===== src/rtl/fx_glide_pkg.sv =====
// Shared constants for the glide effect: FSM state encodings, glide direction and tick dividers.
package fx_glide_pkg;

  localparam logic [1:0] ST_IDLE  = 2'd0;
  localparam logic [1:0] ST_DIV   = 2'd1;
  localparam logic [1:0] ST_GLIDE = 2'd2;

  localparam int TICK_DIV_IMPL = 3187500;
  localparam int TICK_DIV_SIM  = 4;

  typedef enum logic {
    DIR_DOWN = 1'b0,
    DIR_UP   = 1'b1
  } dir_e;

endpackage


===== src/rtl/fx_glide_if.sv =====
// Note-event bus between the note decoder (master) and the glide effect (slave).
interface fx_glide_if #(
  parameter int NOTE_W  = 6,
  parameter int STEPS_W = 8
);
  logic               i_en;
  logic [NOTE_W-1:0]  i_note_in;
  logic               i_note_valid;
  logic [STEPS_W-1:0] i_glide_steps;
  logic [NOTE_W-1:0]  o_note_out;
  logic               o_busy;

  modport master (
    output i_en, i_note_in, i_note_valid, i_glide_steps,
    input  o_note_out, o_busy
  );

  modport slave (
    input  i_en, i_note_in, i_note_valid, i_glide_steps,
    output o_note_out, o_busy
  );
endinterface


===== src/rtl/fx_glide_div.sv =====
// Restoring unsigned divider, one quotient bit per cycle; o_done pulses for one cycle with the result.
module glide_div #(
  parameter int DW = 14,
  parameter int SW = 8
) (
  input  logic          clk50mhz,
  input  logic          rst,
  input  logic          i_start,
  input  logic          i_abort,
  input  logic [DW-1:0] i_dividend,
  input  logic [SW-1:0] i_divisor,
  output logic [DW-1:0] o_quotient,
  output logic          o_done
);
  localparam int CW = $clog2(DW + 1);

  logic [SW-1:0] r_rem;
  logic [DW-1:0] r_quo;
  logic [SW-1:0] r_div;
  logic [CW-1:0] r_cnt;
  logic          r_run;
  logic          r_done;

  logic [SW:0] w_shift;
  logic [SW:0] w_trial;
  logic        w_ge;

  assign w_shift = {r_rem, r_quo[DW-1]};
  assign w_ge    = w_shift >= {1'b0, r_div};
  assign w_trial = w_shift - {1'b0, r_div};

  // The partial remainder always stays below the divisor, so SW bits hold it after each step.
  always_ff @(posedge clk50mhz) begin
    if (rst) begin
      r_rem  <= '0;
      r_quo  <= '0;
      r_div  <= '0;
      r_cnt  <= '0;
      r_run  <= 1'b0;
      r_done <= 1'b0;
    end else begin
      r_done <= 1'b0;
      if (i_abort) begin
        r_run <= 1'b0;
      end else if (i_start) begin
        r_rem <= '0;
        r_quo <= i_dividend;
        r_div <= i_divisor;
        r_cnt <= CW'(DW);
        r_run <= 1'b1;
      end else if (r_run) begin
        r_rem <= w_ge ? w_trial[SW-1:0] : w_shift[SW-1:0];
        r_quo <= {r_quo[DW-2:0], w_ge};
        r_cnt <= r_cnt - 1'b1;
        if (r_cnt == CW'(1)) begin
          r_run  <= 1'b0;
          r_done <= 1'b1;
        end
      end
    end
  end

  assign o_quotient = r_quo;
  assign o_done     = r_done;
endmodule


===== src/rtl/fx_glide.sv =====
// Portamento effect: walks a fixed-point pitch position toward each new target note, one step per tick.
module fx_glide
  import fx_glide_pkg::*;
#(
  parameter int NOTE_W   = 6,
  parameter int FRAC_W   = 8,
  parameter int STEPS_W  = 8,
  parameter int TICK_DIV = TICK_DIV_IMPL
) (
  input logic       clk50mhz,
  input logic       rst,
  fx_glide_if.slave bus
);
  localparam int PW  = NOTE_W + FRAC_W;
  localparam int PSW = (TICK_DIV > 1) ? $clog2(TICK_DIV) : 1;

  logic [PSW-1:0]    r_presc;
  logic [PW-1:0]     r_pos;
  logic [PW-1:0]     r_step;
  logic [NOTE_W-1:0] r_target;
  dir_e              r_dir;
  logic [1:0]        r_state;
  logic              r_first;

  logic              w_tick;
  logic [PW:0]       w_round_sum;
  logic [NOTE_W-1:0] w_round;
  logic [PW-1:0]     w_new_pos;
  logic [PW-1:0]     w_tgt_pos;
  logic              w_new_up;
  logic [PW-1:0]     w_dividend;
  logic [PW:0]       w_up_sum;
  logic [PW-1:0]     w_down_gap;
  logic              w_idle_ev;
  logic              w_retrig;
  logic              w_jump;
  logic              w_start;
  logic              w_abort;
  logic [PW-1:0]     w_quo;
  logic              w_done;

  assign w_tick = (r_presc == PSW'(TICK_DIV - 1));

  always_ff @(posedge clk50mhz) begin
    if (rst || w_tick) r_presc <= '0;
    else               r_presc <= r_presc + 1'b1;
  end

  // Round to nearest note; only a position above the top note plus one half can carry out.
  assign w_round_sum = {1'b0, r_pos} + (PW+1)'(1 << (FRAC_W - 1));
  assign w_round     = w_round_sum[PW] ? '1 : w_round_sum[PW-1:FRAC_W];

  assign w_new_pos  = {bus.i_note_in, {FRAC_W{1'b0}}};
  assign w_tgt_pos  = {r_target, {FRAC_W{1'b0}}};
  assign w_new_up   = w_new_pos > r_pos;
  assign w_dividend = w_new_up ? (w_new_pos - r_pos) : (r_pos - w_new_pos);
  assign w_up_sum   = {1'b0, r_pos} + {1'b0, r_step};
  assign w_down_gap = r_pos - w_tgt_pos;

  assign w_idle_ev = bus.i_en && bus.i_note_valid && (r_state == ST_IDLE);
  assign w_retrig  = bus.i_en && bus.i_note_valid && (r_state != ST_IDLE) && (bus.i_note_in != r_target);
  assign w_jump    = (w_idle_ev && (r_first || bus.i_glide_steps == '0))
                   || (w_retrig && bus.i_glide_steps == '0);
  assign w_start   = !w_jump && ((w_idle_ev && bus.i_note_in != w_round) || w_retrig);
  assign w_abort   = !bus.i_en || w_jump;

  glide_div #(
    .DW(PW),
    .SW(STEPS_W)
  ) u_div (
    .clk50mhz   (clk50mhz),
    .rst        (rst),
    .i_start    (w_start),
    .i_abort    (w_abort),
    .i_dividend (w_dividend),
    .i_divisor  (bus.i_glide_steps),
    .o_quotient (w_quo),
    .o_done     (w_done)
  );

  // A note event outranks a coincident tick, so that tick's step is simply dropped.
  always_ff @(posedge clk50mhz) begin
    if (rst) begin
      r_pos    <= '0;
      r_step   <= '0;
      r_target <= '0;
      r_dir    <= DIR_DOWN;
      r_state  <= ST_IDLE;
      r_first  <= 1'b1;
    end else if (!bus.i_en) begin
      r_pos   <= '0;
      r_state <= ST_IDLE;
      r_first <= 1'b1;
    end else if (w_jump) begin
      r_pos   <= w_new_pos;
      r_state <= ST_IDLE;
      r_first <= 1'b0;
    end else if (w_start) begin
      r_target <= bus.i_note_in;
      r_dir    <= w_new_up ? DIR_UP : DIR_DOWN;
      r_state  <= ST_DIV;
    end else begin
      case (r_state)
        ST_DIV: begin
          if (w_done) begin
            r_step  <= (w_quo == '0) ? PW'(1) : w_quo;
            r_state <= ST_GLIDE;
          end
        end
        ST_GLIDE: begin
          if (w_tick) begin
            if (r_dir == DIR_UP) begin
              if (w_up_sum >= {1'b0, w_tgt_pos}) begin
                r_pos   <= w_tgt_pos;
                r_state <= ST_IDLE;
              end else begin
                r_pos <= w_up_sum[PW-1:0];
              end
            end else begin
              if (w_down_gap <= r_step) begin
                r_pos   <= w_tgt_pos;
                r_state <= ST_IDLE;
              end else begin
                r_pos <= r_pos - r_step;
              end
            end
          end
        end
        default: r_state <= ST_IDLE;
      endcase
    end
  end

  assign bus.o_note_out = w_round;
  assign bus.o_busy     = (r_state != ST_IDLE);
endmodule


===== src/flat_wrapper.sv =====
// flat-port wrapper written by rule: the top's interface ports become plain ports
module fx_glide_flat import fx_glide_pkg::*;
#(
  parameter int NOTE_W   = 6,
  parameter int FRAC_W   = 8,
  parameter int STEPS_W  = 8,
  parameter int TICK_DIV = TICK_DIV_IMPL
)
  (clk50mhz, rst, bus_i_en, bus_i_note_in, bus_i_note_valid, bus_i_glide_steps, bus_o_note_out, bus_o_busy);
  fx_glide_if #(.NOTE_W(NOTE_W), .STEPS_W(STEPS_W)) bus_i ();
  input logic clk50mhz;
  input logic rst;
  input wire logic [$bits(bus_i.i_en)-1:0] bus_i_en;
  input wire logic [$bits(bus_i.i_note_in)-1:0] bus_i_note_in;
  input wire logic [$bits(bus_i.i_note_valid)-1:0] bus_i_note_valid;
  input wire logic [$bits(bus_i.i_glide_steps)-1:0] bus_i_glide_steps;
  output wire logic [$bits(bus_i.o_note_out)-1:0] bus_o_note_out;
  output wire logic [$bits(bus_i.o_busy)-1:0] bus_o_busy;
  assign bus_i.i_en = bus_i_en;
  assign bus_i.i_note_in = bus_i_note_in;
  assign bus_i.i_note_valid = bus_i_note_valid;
  assign bus_i.i_glide_steps = bus_i_glide_steps;
  assign bus_o_note_out = bus_i.o_note_out;
  assign bus_o_busy = bus_i.o_busy;
  fx_glide #(.NOTE_W(NOTE_W), .FRAC_W(FRAC_W), .STEPS_W(STEPS_W), .TICK_DIV(TICK_DIV)) u_core (.clk50mhz(clk50mhz), .rst(rst), .bus(bus_i));
endmodule

===== config.mk =====
export PLATFORM = ihp-sg13g2
export DESIGN_NAME = fx_glide_flat
export DESIGN_NICKNAME = d
export VERILOG_FILES = /design/src/rtl/fx_glide_pkg.sv /design/src/rtl/fx_glide_if.sv /design/src/rtl/fx_glide_div.sv /design/src/rtl/fx_glide.sv /design/src/flat_wrapper.sv
export SDC_FILE = /design/constraint.sdc
export NUM_CORES = 1
export LEC_CHECK = 0
export ABC_AREA = 1
export BUFFER_PORTS_ARGS = -buffer_cell sg13g2_buf_2
export CORE_ASPECT_RATIO = 1.75
export CORE_MARGIN = 20
export CORE_UTILIZATION = 52
export CTS_CLUSTER_SIZE = 6
export DETAILED_ROUTE_END_ITERATION = 8
export PLACE_DENSITY = 0.81
export SLEW_MARGIN = 0
export SYNTH_ARGS = -nofsm -noshare
export SYNTH_HDL_FRONTEND = slang
export SYNTH_SLANG_ARGS = --single-unit

===== constraint.sdc =====
create_clock -name clk50mhz -period 2.61 [get_ports clk50mhz]
set_input_delay 0.1305 -clock clk50mhz [delete_from_list [all_inputs] [get_ports clk50mhz]]
set_output_delay 0.1305 -clock clk50mhz [all_outputs]
set_load 0.01 [all_outputs]

==> results of run 1 <==
## power by group through the flow
stage | Clock [mW] | Combinational, mW | Sequential [mW]
floorplan | 0 | 0.332 | 2.09
global placement | 0 | 0.404 | 2.11
detailed placement | 0 | 0.412 | 2.11
CTS | 1.37 | 0.418 | 2.09
global route | 1.43 | 0.481 | 2.10
finish | 1.36 | 0.436 | 2.09
## critical path: stages, from the launching register on
cell and delay, ns:
dfrbpq_2 0.23, xor2_1 0.21, buf_1 0.13, inv_1 0.05
nand2_1 0.05, nand2_1 0.11, nand2_2 0.05, nand2_1 0.08
nand2_2 0.05, nand2_1 0.08, nand2_1 0.06, nand2_2 0.07
nand2_2 0.04, nand2_2 0.06, nand2_2 0.04, nand2_1 0.07
a21oi_1 0.10, nor2_2 0.04, o21ai_1 0.13, a21oi_2 0.19
inv_8 0.06, nor2_2 0.09, inv_4 0.05, nand3_1 0.11
nand2_1 0.06, a21oi_1 0.06
## state kept, by name (all words and copies together), names as in the netlist, 2 cells and up
name / cells
u_core.r_step: 14
u_core.u_div.r_div: 8
u_core.u_div.r_rem: 8
u_core.r_state: 2
u_core.r_presc: 22
u_core.r_pos: 14
u_core.r_target: 6
u_core.u_div.r_cnt: 4
u_core.u_div.o_quotient: 14
## per-stage QoR
stage | power (mW) | setup TNS, ns | area (um2) | hold WS, ns | util, %
floorplan | 2.420 | 0 | 13260 | 0.2300 | -
global placement | 2.514 | 0 | 13230 | 0.2794 | 56.39
detailed placement | 2.522 | 0 | 13230 | 0.2804 | 56.39
CTS | 3.882 | 0 | 14030 | 0.002707 | 59.80
global route | 4.009 | -0.001390 | 14100 | 0.01610 | 60.10
finish | 3.887 | 0 | 14100 | 0.02515 | 60.10
## worst max path at each step
stage                   endpoint  cells past startpoint  slack [ns]            start
2_1_floorplan    u_core.r_pos[7]                     25        0.59  u_core.r_pos[2]
3_5_place_dp   u_core.r_state[1]                     25        0.09  u_core.r_pos[0]
3_3_place_gp   u_core.r_state[1]                     25        0.13  u_core.r_pos[0]
4_1_cts        u_core.r_state[1]                     24        0.07  u_core.r_pos[2]
5_1_grt        u_core.r_state[1]                     27      -0.001  u_core.r_pos[0]
6_report       u_core.r_state[1]                     25        0.22  u_core.r_pos[2]
## cells by family (layout without fill, tap and decap cells)
| kind of cell | count (synthesis) | after routing | share of synthesized area [%] |
|---|---|---|---|
| simple gates | 434 | 434 | 28.85 |
| compound gates | 209 | 209 | 15.82 |
| buf+inv | 176 | 228 | 11.17 |
| flops | 96 | 96 | 37.41 |
| xor+xnor | 58 | 58 | 6.696 |
| other cells | 1 | 96 | 0.05772 |
## area by class of cell
| type | count | area [um2] |
|---|---|---|
| Fill cell | 1317 | 9362 |
| Multi-Input combinational cell | 701 | 6459 |
| Sequential cell | 96 | 4708 |
| Inverter | 128 | 783.8 |
| Clock buffer | 17 | 749.3 |
| Timing Repair Buffer | 83 | 704.0 |
| Tie cell | 96 | 696.7 |
## synth_stat cells (2+ instances only)
cell      instances  share of area, %
a21o_1            3              0.30
a21oi_1         107               7.7
a21oi_2           5              0.58
a22oi_1          28               2.4
and2_1            4              0.29
buf_1            22               1.3
buf_2             7              0.51
buf_4             8              0.92
buf_8            10               1.9
dfrbpq_1         96                37
inv_1           113               4.9
inv_2             9              0.52
inv_4             3              0.26
inv_8             2              0.29
nand2_1         162               9.4
nand2_2          36               3.1
nand2b_1         13              0.94
nand3_1          55               4.0
nand3b_1          3              0.30
nand4_1           7              0.61
nor2_1           99               5.7
nor2_2            8              0.69
nor2b_1           6              0.43
nor3_1           23               1.7
nor3_2            2              0.26
nor4_1            8              0.69
o21ai_1          65               4.7
or2_1             2              0.14
or4_1             4              0.46
xnor2_1          43               5.0
xor2_1           15               1.7
## per-layer routing
layer,up-vias,share of wire [%]
Metal5,-,0.12
Metal1,3434,-
Metal2,2964,57
Metal4,7,11
Metal3,331,32
## what timing repair did
| item | 4_1_cts | 5_1_grt |
|---|---|---|
| setup buffers | 0 | 7 |
| setup endpoints to repair | 0 | 14 |
| gates resized for setup | 0 | 3 |
| endpoints found under the hold margin | 6 | 0 |
| hold buffers | 3 | 0 |
==> run_results.csv, run 1 <==
group,metric,value,unit
status,outcome,"finished with violations",
status,violations,"fanout limit",
pwr,p_leak,646.2,nW
setup_path,path_class,"flip-flop to flip-flop",
placement,dp_slack,0.09359,ns
setup_path,r2r-start,"u_core.r_pos[2]",
layout,fin_nets,1141,
setup_path,cp-end-kind,"flip-flop",
pwr,p_clk_share,34.9,%
sta,relSlewSlack,87.13,%
floorplanning,coreArea,0.02346,mm2
detailed_routing,ant_nets,0,
clock_network,cts_tree,"done",
pwr,combPwrFrac,11.2,%
pwr,vdd_drop_max,13050,uV
setup_path,required,2.78,ns
global_routing,grt_pass1_wl,38980,um
global_routing,grt_max_degree,17,
detailed_routing,routedWlPerCell,22.50,um
yosys,ys_types,37,
layout,final_cells,1121,
clock_network,clk_latency,0.30,ns
sta,setup_violations,0,
sta,setup_ws,0.2214,ns
min_path,hold_path_end,"u_core.u_div.r_div[4]",
clock_network,clk_pin_slew,0.03,ns
layout,layout_commonest_cell,"nand2_1",
clock_network,cts_sinks,96,
placement,gpl.final_weighted_congestion,0.5044,
yosys,syn_inst,974,
sta,finalClockSkew,0.004644,ns
min_path,worstHoldStart,"bus_i_glide_steps[4]",
global_routing,grt_overflow,0,
global_routing,first_global_vias,6115,
placement,dp_cells,1094,
detailed_routing,wl,25220,um
clock_network,cts_buffers,17,
pwr,power_density,275.6,mW/mm2
setup_path,path_max_fanout,7,
detailed_routing,drt-vias-per-instance,6.009,
sta,hold_viol,0,
layout,final_cell_mix,"nand2_1, inv_1, a21oi_1",
layout,diodes,0,
placement,hpwl,20220,um
pwr,p_sw,760.7,uW
yosys,yosys_register_bits,96,
detailed_routing,drt_iter0_markers,476,
placement,portBuffers,24,
floorplanning,ios,25,
floorplanning,fp.dieW,157.5,um
yosys,syn_area_per_cell,12.91,um2
global_routing,grt_use_metal2,25.40,%
yosys,synth_ff_type,"dfrbpq_1",
detailed_routing,wl_metal4,2899,um
clock_network,cts_root_buffer,"buf_8",
sta,tightest_slew,0.3227,ns
detailed_routing,wl_metal3,8008,um
layout,drive_gt1_share,10.70,%
clock_network,htree_levels,4,
floorplanning,die-area,0.03871,mm2
detailed_routing,dr.pass1.iters,5,
setup_path,start_kind,"flip-flop",
setup_path,r2r_cells,25,
detailed_routing,dr_total_vias,6736,
global_routing,use_metal3,10.08,%
global_routing,antenna_found_initial,0,
clock_network,clockBufferDepth,2,
sta,min_period,2.389,ns
global_routing,grtUsagemetal4,1.504,%
sta,finalMaxSlewViolations,0,
sta,drv_fanout,1,
yosys,syn-cell-area,0.01257,mm2
pwr,p_seq_share,53.9,%
detailed_routing,drc,0,
global_routing,grt_usage,8.842,%
floorplanning,die_h,245.7,um
sta,fin_crit_sh,91.52,%
pwr,swShare,19.57,%
yosys,seq_area_frac_synth,37.41,%
sta,clock.fmax,0.4187,GHz
flow_run,drv_cap,0,
layout,syn_to_final_growth,12.15,%
floorplanning,nWellTaps,0,
yosys,synth_warnings,1,
setup_path,r2r_slack,0.22,ns
setup_path,crit_arrival,2.56,ns
setup_path,r2r_end,"u_core.r_state[1]",
detailed_routing,drt-metal2-wl,14280,um
pwr,power.internal,3.125,mW
global_routing,grt-busiest-layer,"Metal2",
floorplanning,initial_core_util,53.59,%
floorplanning,std_cell_rows,53,
min_path,hp-class,"input pin to flip-flop",
min_path,hold_path_depth,3,
Note: power is estimated with default switching activity, not from simulation.
==> run 2, diff against run 1 <==
- CORE_ASPECT_RATIO: 1.75 -> 0.6
==> run 2 against run 1 <==
Critical endpoint is now u_core.u_div.r_rem[2]. Worst hold slack better by 0.022 ns. Setup slack got worse by 0.093 ns. The run still ends with fanout limit unresolved. Critical path depth down 8. Flip-flop and latch count stayed put. Cell area fell by 0.51%. Core utilization decreased by 0.29 points. Sequential share of layout area increased by 0.16 points. Clock power about the same. Critical path type unchanged. Largest cell class unchanged. Register-to-register slack lost 0.09 ns. Total power is essentially flat. Non-clock buffer count is 7 lower.
==> run_results.csv, run 2 (synthesis gave the netlist of run 1 again) <==
group,metric,value,unit
layout,utilization,59.81,%
setup_path,start_kind,"flip-flop",
clock_network,cts_sinks,96,
floorplanning,die-area,0.03863,mm2
detailed_routing,highest_layer,"Metal5",
setup_path,max_stage_delay,0.28,ns
status,violations,"fanout limit",
sta,drv_fanout,1,
global_routing,antenna_found_initial,0,
setup_path,r2r_end,"u_core.u_div.r_rem[2]",
clock_network,cts_buffers,17,
floorplanning,coreArea,0.02345,mm2
setup_path,critPathLaunch,"u_core.r_pos[10]",
setup_path,worstSetupEndpoint,"u_core.u_div.r_rem[2]",
sta,setup_ws,0.1288,ns
setup_path,r2r_slack,0.13,ns
placement,dp_cells,1093,
detailed_routing,drt_iter0_markers,282,
clock_network,cts_tree,"done",
setup_path,r2r_cells,17,
layout,syn_to_final_growth,11.57,%
sta,min_period,2.481,ns
sta,finalClockSkew,0.004640,ns
sta,clock.fmax,0.4030,GHz
sta,rsz0062_at_grt,"true",
sta,tightest_slew,0.4459,ns
global_routing,grt_overflow,0,
layout,nFillCells,1314,
placement,gpl.final_weighted_congestion,0.5184,
layout,drive_gt1_share,10.41,%
pwr,vdd_drop_max,8183,uV
floorplanning,ios,25,
layout,fin_nets,1134,
setup_path,crit_slowest_cell,"dfrbpq_1",
sta,relSlewSlack,82.22,%
sta,hold_viol,0,
sta,fin_crit_sh,95.06,%
status,outcome,"finished with violations",
sta,finalMaxSlewViolations,0,
setup_path,crit_chain,"inv_1 -> nor3_2 -> nand2_2 -> nor2_2 -> nand2_2 -> o21ai_1 -> o21ai_1 -> a221oi_1 -> nand4_1 -> o21ai_1 -> buf_1 -> a21oi_2 -> inv_2 -> buf_1 -> buf_2 -> nand2_1 -> a21oi_1",
clock_network,cts_root_buffer,"buf_8",
layout,top_register,"u_core.r_presc",
setup_path,cp-end-kind,"flip-flop",
min_path,hp-class,"input pin to flip-flop",
setup_path,crit_top_cell,"o21ai_1",
global_routing,grt_pass1_wl,39790,um
pwr,p_leak,649.8,nW
flow_run,drv_cap,0,
floorplanning,die_h,160.5,um
detailed_routing,routedWlPerCell,22.72,um
detailed_routing,wl_metal3,13520,um
global_routing,grt_max_degree,17,
global_routing,first_global_vias,6482,
placement,dp_slack,0.2060,ns
pwr,power_density,277.0,mW/mm2
detailed_routing,dr_total_vias,6454,
placement,hpwl,20460,um
clock_network,htree_levels,4,
floorplanning,std_cell_rows,31,
setup_path,r2r-start,"u_core.r_pos[10]",
detailed_routing,drt-vias-per-instance,5.794,
detailed_routing,ant_nets,0,
floorplanning,nWellTaps,0,
detailed_routing,wl_metal4,648,um
layout,final_cell_mix,"nand2_1, inv_1, a21oi_1",
layout,final_cells,1114,
detailed_routing,drt-metal2-wl,11130,um
layout,diodes,0,
clock_network,clk_pin_slew,0.03,ns
layout,layout_commonest_cell,"nand2_1",
setup_path,path_max_fanout,8,
detailed_routing,wl,25310,um
clock_network,clk_latency,0.29,ns
global_routing,grt_usage,8.714,%
layout,largest_reg_flops,22,
detailed_routing,drc,0,
floorplanning,initial_core_util,53.61,%
placement,portBuffers,24,
detailed_routing,dr.pass1.iters,4,
clock_network,clockBufferDepth,2,
setup_path,crit_arrival,2.64,ns
sta,setup_violations,0,
floorplanning,fp.dieW,240.8,um
setup_path,path_class,"flip-flop to flip-flop",
setup_path,required,2.76,ns
[run 2: final cells by class]
class	instances	area [um2]	share of cell area [%]
multi-input cells	701	6463	46.07
flip-flops and latches	96	4707	33.55
tie cells	96	696.7	4.966
inverters	128	783.8	5.587
repair buffers	76	629.6	4.488
clock buffers	17	749.3	5.341
[run 2: worst min path at each step]
stage                               from               endpoint  slack, ns  cells past startpoint
global placement       u_core.r_presc[0]      u_core.r_presc[0]       0.27                      1
global route        bus_i_glide_steps[1]  u_core.u_div.r_div[1]       0.04                      3
detailed placement     u_core.r_presc[0]      u_core.r_presc[0]       0.29                      1
floorplan           bus_i_glide_steps[1]  u_core.u_div.r_div[1]       0.23                      2
finish              bus_i_glide_steps[1]  u_core.u_div.r_div[1]       0.05                      3
CTS                 bus_i_glide_steps[6]  u_core.u_div.r_div[6]       0.02                      3
[run 2: through the flow]
stage	TNS [ns]	hold slack, ns	power [mW]	instance area (um2)
final	0	0.04677	3.886	14030
after CTS	0	0.02284	3.890	14010
after global routing	-0.1012	0.04318	4.008	14030
after detailed placement	0	0.2854	2.530	13210
after floorplan	0	0.2300	2.420	13260
after global placement	0	0.2739	2.516	13210
[run 2: power by group]
group          switching [mW]  internal [mW]  total, mW
Clock                   0.432          0.916       1.35
Combinational           0.295          0.152      0.447
Sequential             0.0355           2.05       2.09
[run 2: timing repair]
| item | CTS | global route |
|---|---|---|
| setup buffers | 0 | 1 |
| endpoints found under the setup margin | 0 | 17 |
| resized for setup | 0 | 5 |
| hold endpoints to repair | 4 | 0 |
| hold buffers | 3 | 0 |
[run 2: per-layer routing]
layer   vias to the layer above  global-route usage, %
Metal4                        4                0.07927
Metal1                     3412                      -
Metal3                      150                  17.09
Metal5                        -                      0
Metal2                     2888                  17.65
[run 2: critical path: cells and delay by family (launching register included)]
family,cells,cell delay (ns)
flip-flops,1,0.28
AND/OR/NAND/NOR,6,0.68
buffers and inverters,5,0.72
AO/OA/AOI/OAI,6,0.65
